===== src/rtl/irq_pkg.sv =====
// Shared types and constants for the four-channel interrupt controller.
package irq_pkg;

  localparam int unsigned IRQ_NCH = 4;
  localparam int unsigned IRQ_IDW = 2;

  typedef enum logic [1:0] {
    StIdle,
    StReq,
    StHold
  } irq_state_e;

endpackage


===== src/rtl/irq_prio_enc4.sv =====
// Combinational 4-to-2 priority encoder; bit 3 has highest priority.
module irq_prio_enc4
  import irq_pkg::*;
(
  input  logic [IRQ_NCH-1:0] req_i,
  output logic [IRQ_IDW-1:0] idx_o,
  output logic               valid_o
);

  always_comb begin
    idx_o   = 2'd0;
    valid_o = 1'b1;
    if (req_i[3]) begin
      idx_o = 2'd3;
    end else if (req_i[2]) begin
      idx_o = 2'd2;
    end else if (req_i[1]) begin
      idx_o = 2'd1;
    end else if (req_i[0]) begin
      idx_o = 2'd0;
    end else begin
      valid_o = 1'b0;
    end
  end

endmodule


===== src/rtl/irq_ctrl_4ch.sv =====
// Four-channel edge-capturing interrupt controller with req/ack issue and post-ack holdoff.
// Define IRQ_CTRL_SYNC_EN to pass irq_in through a 2-flop synchronizer first.
module irq_ctrl_4ch
  import irq_pkg::*;
#(
  parameter int unsigned HOLDOFF_CYC = 1
) (
  input  logic         clk,
  input  logic         rst,
  input  logic [3:0]   irq_in,
  input  logic [3:0]   mask,
  input  logic         ack,
  input  logic         clr_lost,
  output logic         irq_req,
  output logic [1:0]   irq_id,
  output logic [3:0]   pending,
  output logic [3:0]   irq_lost
);

  localparam logic [3:0] HoldLoad = 4'(HOLDOFF_CYC - 1);

  logic [3:0] irq_s;
  logic [3:0] irq_prev_q;
  logic [3:0] rise;
  logic [3:0] ack_clr;
  logic [3:0] pending_q, pending_d;
  logic [3:0] lost_q, lost_d;
  logic       req_q, req_d;
  logic [1:0] id_q, id_d;
  logic [3:0] cnt_q, cnt_d;
  irq_state_e state_q, state_d;
  logic [1:0] enc_idx;
  logic       enc_vld;

`ifdef IRQ_CTRL_SYNC_EN
  logic [3:0] sync1_q, sync2_q;

  always_ff @(posedge clk) begin
    if (rst) begin
      sync1_q <= '0;
      sync2_q <= '0;
    end else begin
      sync1_q <= irq_in;
      sync2_q <= sync1_q;
    end
  end

  assign irq_s = sync2_q;
`else
  assign irq_s = irq_in;
`endif

  irq_prio_enc4 u_enc (
    .req_i   (pending_q & ~mask),
    .idx_o   (enc_idx),
    .valid_o (enc_vld)
  );

  always_comb begin
    rise    = irq_s & ~irq_prev_q;
    state_d = state_q;
    req_d   = req_q;
    id_d    = id_q;
    cnt_d   = cnt_q;
    ack_clr = '0;

    unique case (state_q)
      StIdle: begin
        if (enc_vld) begin
          id_d    = enc_idx;
          req_d   = 1'b1;
          state_d = StReq;
        end
      end
      StReq: begin
        // Mask is not consulted here: the presented id stays frozen until ack.
        if (ack) begin
          ack_clr = 4'b0001 << id_q;
          req_d   = 1'b0;
          if (HOLDOFF_CYC == 0) begin
            state_d = StIdle;
          end else begin
            state_d = StHold;
            cnt_d   = HoldLoad;
          end
        end
      end
      StHold: begin
        if (cnt_q == 4'd0) begin
          state_d = StIdle;
        end else begin
          cnt_d = cnt_q - 4'd1;
        end
      end
      default: state_d = StIdle;
    endcase

    // A new edge beats a same-cycle ack clear and is then not counted as lost.
    pending_d = (pending_q & ~ack_clr) | rise;
    lost_d    = (clr_lost ? 4'b0000 : lost_q) | (rise & pending_q & ~ack_clr);
  end

  always_ff @(posedge clk) begin
    if (rst) begin
      irq_prev_q <= '0;
      pending_q  <= '0;
      lost_q     <= '0;
      req_q      <= 1'b0;
      id_q       <= '0;
      cnt_q      <= '0;
      state_q    <= StIdle;
    end else begin
      irq_prev_q <= irq_s;
      pending_q  <= pending_d;
      lost_q     <= lost_d;
      req_q      <= req_d;
      id_q       <= id_d;
      cnt_q      <= cnt_d;
      state_q    <= state_d;
    end
  end

  assign irq_req  = req_q;
  assign irq_id   = id_q;
  assign pending  = pending_q;
  assign irq_lost = lost_q;

endmodule


===== config.mk =====
export PLATFORM = ihp-sg13g2
export DESIGN_NAME = irq_ctrl_4ch
export DESIGN_NICKNAME = d
export VERILOG_FILES = /design/src/rtl/irq_pkg.sv /design/src/rtl/irq_prio_enc4.sv /design/src/rtl/irq_ctrl_4ch.sv
export SDC_FILE = /design/constraint.sdc
export NUM_CORES = 1
export LEC_CHECK = 0
export BUFFER_PORTS_ARGS = -buffer_cell sg13g2_buf_2
export CAP_MARGIN = 20
export CORE_AREA = 18 18 81 84
export DETAILED_ROUTE_END_ITERATION = 10
export DIE_AREA = 0 0 99 102
export GPL_TIMING_DRIVEN = 0
export PLACE_DENSITY_LB_ADDON = 0.05
export SLEW_MARGIN = 20
export SYNTH_ARGS = -nofsm -noshare
export SYNTH_HDL_FRONTEND = slang
export SYNTH_SLANG_ARGS = --single-unit
export TNS_END_PERCENT = 20

===== constraint.sdc =====
create_clock -name clk -period 0.8 [get_ports clk]
set_input_delay 0.04 -clock clk [delete_from_list [all_inputs] [get_ports clk]]
set_output_delay 0.04 -clock clk [all_outputs]
set_load 0.02 [all_outputs]

Word level (Yosys, flattened, before mapping)
Index checks and enable logic that the tools add are counted.

operators by class
  eq/ne operators = 6
  shifts and indexed selects = 1
  reductions and logical operators = 8
  muxes and demuxes = 20
  bitwise gates (word level) = 10
  add/subtract/negate cells = 1

operators with widths
  cell                                                                 count
  4-bit AND                                                            5
  4-bit 2-to-1 mux                                                     5
  4-bit inverter                                                       3
  2-bit 2-to-1 mux                                                     5
  3-bit AND reduction                                                  3
  2-bit != test (second input constant)                                4
  4-bit OR                                                             2
  4-bit one-hot mux with 2 select lines                                1
  1-bit 2-to-1 mux                                                     7
  2-bit one-hot mux with 3 select lines                                1
  4-bit logical NOT                                                    1
  2-bit nonzero test                                                   2
  1-bit by 2-bit left shift with 4-bit output (first input constant)   1
  4-bit by 1-bit subtractor with 4-bit output (second input constant)  1
  2-bit by 1-bit == test with 1-bit output (second input constant)     1
  2-bit == test (second input constant)                                1
  2-bit logical NOT                                                    1
  1-bit one-hot mux with 2 select lines                                1
  2-bit AND reduction                                                  1

storage, ports and cells
  logic and storage cells = 53
  register bits = 21
  input bits = 12

Depth between registers and ports, before layout
Gate-level depths: netlist of run 1.

  depth after elaboration = 8
  mapped depth = 5

Cells and area by module
From an unflattened synthesis of run 1, not the netlist that was laid out.

second synthesis, totals
  cell total of the unflattened synthesis = 112
  area, all modules = 1,879.7 um^2

modules (own cells, without submodules)
  module         instances  area an instance (um^2)  cells an instance
  irq_ctrl_4ch   1          1,839.8                  108
  irq_prio_enc4  1          39.9                     4

Worst setup path after synthesis of run 1
Ideal clock, no wire load.

  path kind = register to register
  from = register pending_q[1], in the netlist pending[1]
  to = register id_q[0], in the netlist irq_id[0]
  stages on the path, launching flop included = 5
  setup slack = -7 ps
  library setup time = 138 ps
  clock period less this slack = 807 ps
  data arrival time = 669 ps
  cells stage by stage = dfrbpq_1 -> nor2b_1 -> o21ai_1 -> nor2b_2 -> a221oi_1

on the way
  cells in the longest elaborated chain, start to end = 5
  elaborated cells between the ends (all ways) = 8
  those cells by class = mux: 6; bitwise: 1; reduce/logical: 1

ends and longest elaborated chain
  what                           line                 source
  from (decl)                    irq_ctrl_4ch.sv:26   logic [3:0] pending_q, pending_d;
  from (signal assigned)         irq_ctrl_4ch.sv:114  pending_q <= pending_d;
  4-bit AND (*)                  irq_ctrl_4ch.sv:54   .req_i (pending_q & ~mask),
  1-bit 2-to-1 mux               irq_prio_enc4.sv:17  end else if (req_i[1]) begin
  1-bit 2-to-1 mux               irq_prio_enc4.sv:15  end else if (req_i[2]) begin
  1-bit 2-to-1 mux               irq_prio_enc4.sv:13  if (req_i[3]) begin
  2-bit AND reduction (no line)  -
  to (signal assigned)           irq_ctrl_4ch.sv:117  id_q <= id_d;
  to (decl)                      irq_ctrl_4ch.sv:29   logic [1:0] id_q, id_d;

Every way passes the cells marked *; elsewhere a longest branch is shown, timed or not.
A chain may end at the register's enable or synchronous reset.

Worst setup path in the final report of run 1
  from = register state_q[0]
  to = register cnt_q[2]

on the way
  cells in the longest elaborated chain, start to end = 3
  elaborated cells between the ends (all ways) = 7
  those cells by class = eq/ne: 4; mux: 1; reduce/logical: 2

ends and longest elaborated chain
  what                                                                       line                 source
  from (decl)                                                                irq_ctrl_4ch.sv:31   irq_state_e state_q, state_d;
  from (signal assigned)                                                     irq_ctrl_4ch.sv:111  state_q <= StIdle;
  from (signal assigned)                                                     irq_ctrl_4ch.sv:119  state_q <= state_d;
  2-bit == test or 2-bit by 1-bit == test with 1-bit output (tied branches)  irq_ctrl_4ch.sv:67   unique case (state_q)
  2-bit != test (no line) or 2-bit nonzero test (tied branches)              -
  3-bit AND reduction (no line)                                              -
  to (signal assigned)                                                       irq_ctrl_4ch.sv:118  cnt_q <= cnt_d;
  to (decl)                                                                  irq_ctrl_4ch.sv:30   logic [3:0] cnt_q, cnt_d;

Several ways; a longest one is shown, not always the timed one.

==> metrics.txt, run 1 <==
Crit. End Element flip-flop; Layout fillers 232; TritonCTS clock tree done; Ports 23; fin util 0.5824; top area cells in the synthesized netlist dfrbpq_1, nand2b_1, a21oi_1; pin slew with the least headroom to its limit 196.9 ps; slew margin rel. 0.9215; max cap viols 0; sw frac 0.1817; global-route wire length before repair 5047 µm; final estimated routing congestion in global placement 0.4548; Comb power frac 0.116; vias in the first global route 843; Internal 1.745 mW; Tot GR Track Use 0.04714; Starting DRT DRC Count 27; worst-path fanout max 7; post-synth cell types 23; Sequential Power Share 0.709; Clock Skews 4.187 ps; most frequent cell after synthesis dfrbpq_1; pwr dens 913.3 mW/mm²; CTS H-tree depth 2; Worst EP arrival 910 ps; Synth top area share 0.5803; area leader, netlist dfrbpq_1; Crit Reg-Reg Startpoint state_q[0]$_SDFFE_PP0P_; clock share of power 0.175; full die area 0.01010 mm²; antenna violations before repair 0; Clk pin slew, worst setup/hold paths 70 ps; critical path required time 890 ps; Layout Nets 172; setup slack after layout -17.64 ps; First-pass DRT Iterations 4; proportion of layout cells with a drive suffix above 1 0.2733; leakage 114.3 nW; Chip Width 99 µm; initial core utilization 0.4421; failing checks negative setup slack; Final Cycle Share 1.022; final setup vio count 3; fmax 1223 MHz; tap cell count 0; grt ovf 0; FF+latch count, synth 21; Tot Pwr 2.133 mW; DRC errors left 0; worst skew pair latency 200 ps; num rows 17; mean area per synthesized cell 17.73 µm²; Via density 5.161; Root Buffer buf_2; unrepaired setup endpoints after global routing true; clock buffer depth 2; dominant synthesized flop cell dfrbpq_1; max-fanout violation count 0; core area 0.004010 mm²; Pins Over Slew Limit 0; sequential cell area fraction in the yosys report 0.5803; Layout area overhead 31.73%; post-route insts no fill 161; crit path from state_q[0]$_SDFFE_PP0P_; Startpoint Class flip-flop; post-synthesis cell count 100; Crit Path Category reg2reg; top cells by count, synth dfrbpq_1, nand2b_1, a21oi_1, nor2b_1, o21ai_1; Worst VDD drop 16180 µV; Hold Fails Final Rpt 0; Psw 387.6 µW; Synth Cell Area 0.001773 mm²; via count 831; die height 102 µm; cts bufs inserted 5; Worst Hold Launch rst; ant diodes 0; status finished, violations left; DRT antenna net count 0; DP HPWL 2410 µm; Placed Cells 144; total wire length 3137 µm; CTS Sinks 21; Final min period 817.6 ps; Ys Warns 1; Worst Hold Class in2reg; drt wl/cell 19.48 µm; IO Port Bufs 22; largest net degree at the start of global routing 9
logic make-up (layout without fill, tap and decap cells):
kind of cell	after synthesis	after routing	share of synthesized area
AOI/OAI and AO/OA	23	23	0.1208
other	1	21	0.004094
and+or+nand+nor	50	50	0.2712
DFF	21	21	0.5803
buffers and inverters	5	46	0.02354
power groups by stage:
| stage | Combinational (mW) | Clock [mW] | Sequential [mW] |
|---|---|---|---|
| 2_1_floorplan | 0.124 | 0 | 1.55 |
| 3_3_place_gp | 0.220 | 0 | 1.53 |
| 3_5_place_dp | 0.225 | 0 | 1.53 |
| 4_1_cts | 0.240 | 0.385 | 1.51 |
| 5_1_grt | 0.272 | 0.443 | 1.51 |
| 6_report | 0.248 | 0.373 | 1.51 |
final timing paths:
| check | end | slack [ps] | depth (start not counted) |
|---|---|---|---|
| min reg2reg | irq_req$_SDFFE_PP0P_ | 300 | 2 |
| max reg2reg | cnt_q[2]$_SDFFE_PP0P_ | -20 | 5 |
| max | cnt_q[2]$_SDFFE_PP0P_ | -20 | 5 |
| min | cnt_q[3]$_SDFFE_PP0P_ | 30 | 3 |
worst max-delay path: stages (launching register included):
cell	delay (ps)
dfrbpq_2	230
nand2b_2	140
buf_1	80
or3_2	160
nand3_1	50
a21oi_1	60
cell usage in the layout, fill, tap and decap left out:
cell type and n:
buf_2 28, tiehi 21, dfrbpq_1 15, nand2b_1 14
o21ai_1 11, nor2b_1 9, a21oi_1 9, buf_1 8
dfrbpq_2 6, inv_1 5, nand3_1 4, nand3b_1 4
nor2_1 4, dlygate4sd3_1 4, or2_1 3, nor2b_2 3
a21oi_2 2, nand2_1 2, buf_4 1, or2_2 1
nand2b_2 1, nor4_2 1, nor4_1 1, and2_1 1
a221oi_1 1, or3_2 1, or3_1 1
repair_timing:
item | in CTS | in global routing
hold buffers | 4 | 0
pin swaps | 1 | 2
hold endpoints to repair | 4 | 0
gates cloned | 0 | 0
setup endpoints to repair | 8 | 13
setup buffers | 1 | 4
gates resized for setup | 4 | 6
state kept, by name (all words and copies together), names as in the netlist:
| signal | cells |
|---|---|
| pending | 4 |
| irq_id | 2 |
| irq_lost | 4 |
| cnt_q | 4 |
| irq_req | 1 |
| irq_prev_q | 4 |
| state_q | 2 |
final cells by class:
type	instances	area [µm²]	share of cell area
clock buffer	5	45.36	0.01943
clock inverter	3	16.33	0.006993
sequential	21	1040	0.4452
timing repair buffer	33	315.7	0.1352
multi-input combinational	73	723.9	0.3100
tie	21	152.4	0.06527
inverter	2	10.89	0.004662
buffer	3	30.84	0.01321
per-layer routing:
layer / part of all wire / vias to the layer above / GRT usage / wire (µm)
Metal5: 0 / - / 0 / 0
Metal1: - / 454 / - / -
Metal4: 0.017 / 0 / 0 / 54
Metal2: 0.49 / 367 / 0.1119 / 1546
Metal3: 0.49 / 10 / 0.07952 / 1536
stage by stage:
step | hold slack, ps | area [µm²] | TNS [ps] | setup WS, ps
after floorplan | 129.9 | 1921 | 0 | 2.464
after global placement | 201.6 | 2121 | -148.9 | -37.77
after detailed placement | 200.2 | 2136 | -156.4 | -47.81
after CTS | 25.68 | 2281 | -60.91 | -25.69
after global routing | 13.09 | 2335 | -571.3 | -92.88
final | 28.53 | 2335 | -28.10 | -17.64
(Power assumes the default switching activity.)
==> run 2: changes to the inputs <==
--- a/config.mk
+++ b/config.mk
@@ -8,10 +8,12 @@
 export BUFFER_PORTS_ARGS = -buffer_cell sg13g2_buf_2
 export CAP_MARGIN = 20
 export CORE_AREA = 18 18 81 84
+export CTS_CLUSTER_SIZE = 4
 export DETAILED_ROUTE_END_ITERATION = 10
 export DIE_AREA = 0 0 99 102
 export GPL_TIMING_DRIVEN = 0
 export PLACE_DENSITY_LB_ADDON = 0.05
+export SETUP_SLACK_MARGIN = 0.05
 export SLEW_MARGIN = 20
 export SYNTH_ARGS = -nofsm -noshare
 export SYNTH_HDL_FRONTEND = slang
==> run 2 against run 1 <==
Compared with the run above:
- critical path depth decreased by 1
- sequential share of layout area increased by 0.27 points
- the flow still finishes with violations (negative setup slack)
- die area unchanged
- global-route usage about the same
- fmax decreased by 0.69%
- hold slack improved by 3.5 ps
- via count decreased by 7.0%
- clock skew about the same
==> metrics.txt, run 2 (synthesis gave the netlist of run 1 again) <==
status finished, violations left; failing checks negative setup slack; final estimated routing congestion in global placement 0.4546; worst-path fanout max 7; clock buffer depth 2; DP HPWL 2459 µm; Layout area overhead 30.71%; Root Buffer buf_2; area of the multi-input gates 723.9 µm²; Chip Width 99 µm; final setup vio count 3; Clock Skews 3.711 ps; Layout fillers 233; Worst Hold Class in2reg; slew margin rel. 0.9357; Worst EP arrival 900 ps; Worst Hold Launch rst; antenna violations before repair 0; commonest non-fill, non-tap cell in the layout buf_2; Final min period 823.3 ps; total wire length 3153 µm; proportion of layout cells with a drive suffix above 1 0.2722; Final Cycle Share 1.029; reg2reg end cnt_q[0]$_SDFFE_PP0P_; vias in the first global route 860; Pins Over Slew Limit 0; register area 0.001038 mm²; reg2reg path depth 4; full die area 0.01010 mm²; cts bufs inserted 5; critical path required time 880 ps; Crit Path Category reg2reg; DRT antenna net count 0; largest net degree at the start of global routing 9; Startpoint Class flip-flop; die height 102 µm; Crit. End Element flip-flop; DRC errors left 0; Clk pin slew, worst setup/hold paths 60 ps; max cap viols 0; core area 0.004010 mm²; global-route wire length before repair 4946 µm; unrepaired setup endpoints after global routing true; IO Port Bufs 22; Worst VDD drop 9176 µV; TritonCTS clock tree done; most frequent cells in the layout buf_2, tiehi, dfrbpq_1, nand2b_1, o21ai_1; r2r setup slk -20 ps; Placed Cells 144; Via density 4.892; leakage 115.6 nW; post-route insts no fill 158; Crit Reg-Reg Startpoint state_q[0]$_SDFFE_PP0P_; crit path from state_q[0]$_SDFFE_PP0P_; Starting DRT DRC Count 17; grt ovf 0; Layout Nets 169; CTS Sinks 21; fmax 1215 MHz; ant diodes 0; initial core utilization 0.4421; pwr dens 916.7 mW/mm²; Ports 23; critical path endpoint cnt_q[0]$_SDFFE_PP0P_; Tot GR Track Use 0.04693; drt wl/cell 19.96 µm; tap cell count 0; pin slew with the least headroom to its limit 161.1 ps; Hold Fails Final Rpt 0; via count 773; First-pass DRT Iterations 3; num rows 17; CTS H-tree depth 2; max-fanout violation count 0; worst skew pair latency 200 ps; Tot Pwr 2.124 mW; setup slack after layout -23.28 ps; pre-CTS WS -42.03 ps
-- run 2: worst min-delay path by stage --
stage	to	cells past startpoint
final	cnt_q[3]$_SDFFE_PP0P_	3
after global routing	cnt_q[3]$_SDFFE_PP0P_	3
after CTS	cnt_q[3]$_SDFFE_PP0P_	3
after detailed placement	irq_prev_q[0]$_SDFF_PP0_	2
after global placement	irq_prev_q[0]$_SDFF_PP0_	2
after floorplan	irq_prev_q[0]$_SDFF_PP0_	1
-- run 2: critical path, stage by stage, from the launching register on --
cell      delay [ps]
dfrbpq_2         220
nand2b_2         140
or2_1            150
o21ai_1           90
nor2b_1          110
-- run 2: through the flow --
step	utilization	TNS (ps)	hold WS, ps	cell area [µm²]
global route	0.5778	-488.9	14.67	2317
detailed placement	0.5353	-77.68	202.3	2146
finish	0.5778	-50.39	32.05	2317
floorplan	-	0	129.9	1932
global placement	0.5317	-19.75	201.1	2132
CTS	0.5751	-65.65	25.94	2306
-- run 2: area by class of cell --
type	instances	area share
Clock buffer	5	0.01958
Multi-Input combinational cell	73	0.3125
Buffer	3	0.01566
Tie cell	21	0.06578
Inverter	2	0.004699
Sequential cell	21	0.4479
Clock inverter	3	0.007048
Timing Repair Buffer	30	0.1269
-- run 2: what timing repair did --
action	in CTS	in global routing
setup buffers	2	0
pin swaps	11	3
resized for setup	4	2
endpoints found under the setup margin	11	14
hold endpoints to repair	4	0
hold buffers	4	0
-- run 2: power breakdown --
| part | internal [mW] | switching (mW) |
|---|---|---|
| registers | 1.48 | 0.0276 |
| logic | 0.124 | 0.120 |
| clock network | 0.136 | 0.233 |
| total | 1.74 | 0.381 |
-- run 2: routing by layer --
layer,track usage,routed length [µm]
Metal5,0,0
Metal4,0,18
Metal3,0.08138,1442
Metal2,0.1086,1693
==> run 3: changes to the inputs <==
--- a/config.mk
+++ b/config.mk
@@ -12,7 +12,7 @@
 export DETAILED_ROUTE_END_ITERATION = 10
 export DIE_AREA = 0 0 99 102
 export GPL_TIMING_DRIVEN = 0
-export PLACE_DENSITY_LB_ADDON = 0.05
+export PLACE_DENSITY = 0.69
 export SETUP_SLACK_MARGIN = 0.05
 export SLEW_MARGIN = 20
 export SYNTH_ARGS = -nofsm -noshare
==> run 3 against run 2 <==
Compared with the run above:
- the run still ends with negative setup slack unresolved
- clock power fell by 2%
- fmax fell by 0.31%
- count of clock-buffer cells in the layout did not move
- sequential share of layout area fell by 0.10 points
- highest routed layer unchanged
- die area did not move
- final area rose by 0.23%
- non-clock buffer count rose by 2
==> metrics.txt, run 3 (synthesis gave the netlist of run 1 again) <==
failing checks negative setup slack; DRT antenna net count 0; leakage 115.9 nW; Sequential Power Share 0.714; Starting DRT DRC Count 48; Final min period 825.8 ps; Clock Skews 2.590 ps; Root Buffer buf_2; final setup vio count 3; max-fanout violation count 0; antenna violations before repair 0; Comb power frac 0.115; CTS H-tree depth 2; max cap viols 0; worst path buffer plus inverter count 1; commonest non-fill, non-tap cell in the layout buf_2; status finished, violations left; full die area 0.01010 mm²; fmax 1211 MHz; Tot Pwr 2.116 mW; Hold Slack 38.44 ps; IO Port Bufs 22; worst skew pair latency 190 ps; First-pass DRT Iterations 4; CP max stage cell dfrbpq_2; unrepaired setup endpoints after global routing true; Layout Nets 171; clock buffer depth 2; Worst Hold Class in2reg; worst-path fanout max 7; Internal 1.743 mW; Crit. End Element flip-flop; Tot GR Track Use 0.04547; Crit Path Category reg2reg; die height 102 µm; clock share of power 0.171; final estimated routing congestion in global placement 0.4583; Layout area overhead 31.01%; TritonCTS clock tree done; slew margin rel. 0.9284; Final Cycle Share 1.032; CTS Sinks 21; critical path required time 880 ps; drt wl/cell 18.73 µm; pwr dens 911.3 mW/mm²; crit-path cells nand2b_2 > buf_1 > or3_2 > nand3_1 > a21oi_1; Worst EP arrival 910 ps; pre-CTS WS -26.55 ps; core area 0.004010 mm²; Hold Fails Final Rpt 0; grt ovf 0; global-route wire length before repair 4860 µm; initial core utilization 0.4421; Psw 373.8 µW; sw frac 0.1766; via count 788; setup slack after layout -25.83 ps; largest net degree at the start of global routing 9; Chip Width 99 µm; num rows 17; CP top delay family simple AND/OR/NAND/NOR gates; DRC errors left 0; Worst VDD drop 7247 µV; Pins Over Slew Limit 0; pin slew with the least headroom to its limit 179.5 ps; Via density 4.925; Ports 23; proportion of layout cells with a drive suffix above 1 0.2625; fin util 0.5792; most frequent cells in the layout buf_2, tiehi, dfrbpq_1, nand2b_1, o21ai_1; Clk pin slew, worst setup/hold paths 60 ps; Startpoint Class flip-flop; tap cell count 0; total wire length 2997 µm; slowest stage delay, CP 220 ps; cts bufs inserted 5; vias in the first global route 825; ant diodes 0; DP HPWL 2309 µm
run 3: area by class of cell:
cell class	count	area, µm²
clock buffer	5	45.36
buffer	3	30.84
tie	21	152.4
timing repair buffer	32	308.4
inverter	2	10.89
clock inverter	3	16.33
multi-input combinational	73	720.3
sequential	21	1038
fill	230	1687
run 3: path summary, 6_finish.rpt:
path,startpoint,end,slack (ps),cells past startpoint
max reg2reg,state_q[0]$_SDFFE_PP0P_,cnt_q[2]$_SDFFE_PP0P_,-30,5
min reg2reg,irq_req$_SDFFE_PP0P_,irq_req$_SDFFE_PP0P_,300,2
min,rst,cnt_q[3]$_SDFFE_PP0P_,40,3
max,state_q[0]$_SDFFE_PP0P_,cnt_q[2]$_SDFFE_PP0P_,-30,5
run 3: power by group through the flow:
stage | Clock (mW) | Combinational (mW) | Sequential, mW
after floorplan | 0 | 0.126 | 1.55
after global placement | 0 | 0.222 | 1.54
after detailed placement | 0 | 0.227 | 1.54
after CTS | 0.386 | 0.244 | 1.51
after global routing | 0.442 | 0.269 | 1.51
final | 0.362 | 0.243 | 1.51
run 3: through the flow:
step	cells	cell area, µm²	setup TNS (ps)
global placement	142	2132	-1.283
finish	160	2322	-48.21
global route	160	2322	-606.4
detailed placement	144	2146	-34.54
floorplan	120	1932	0
CTS	159	2304	-43.53
run 3: timing repair:
item	in CTS	in global routing
setup endpoints to repair	11	16
resized for setup	3	1
setup buffers	3	1
hold endpoints to repair	4	0
hold buffers	4	0
pin swaps	9	5
run 3: routing by layer:
metal	vias up	wire [µm]	track usage
Metal2	331	1612	0.1081
Metal3	6	1368	0.07655
Metal5	-	0	0
Metal4	0	16	0
Metal1	451	-	-
run 3: worst min-delay path, stage by stage:
cell	delay [ps]
buf_2	60
nand3b_1	70
nor2_1	30
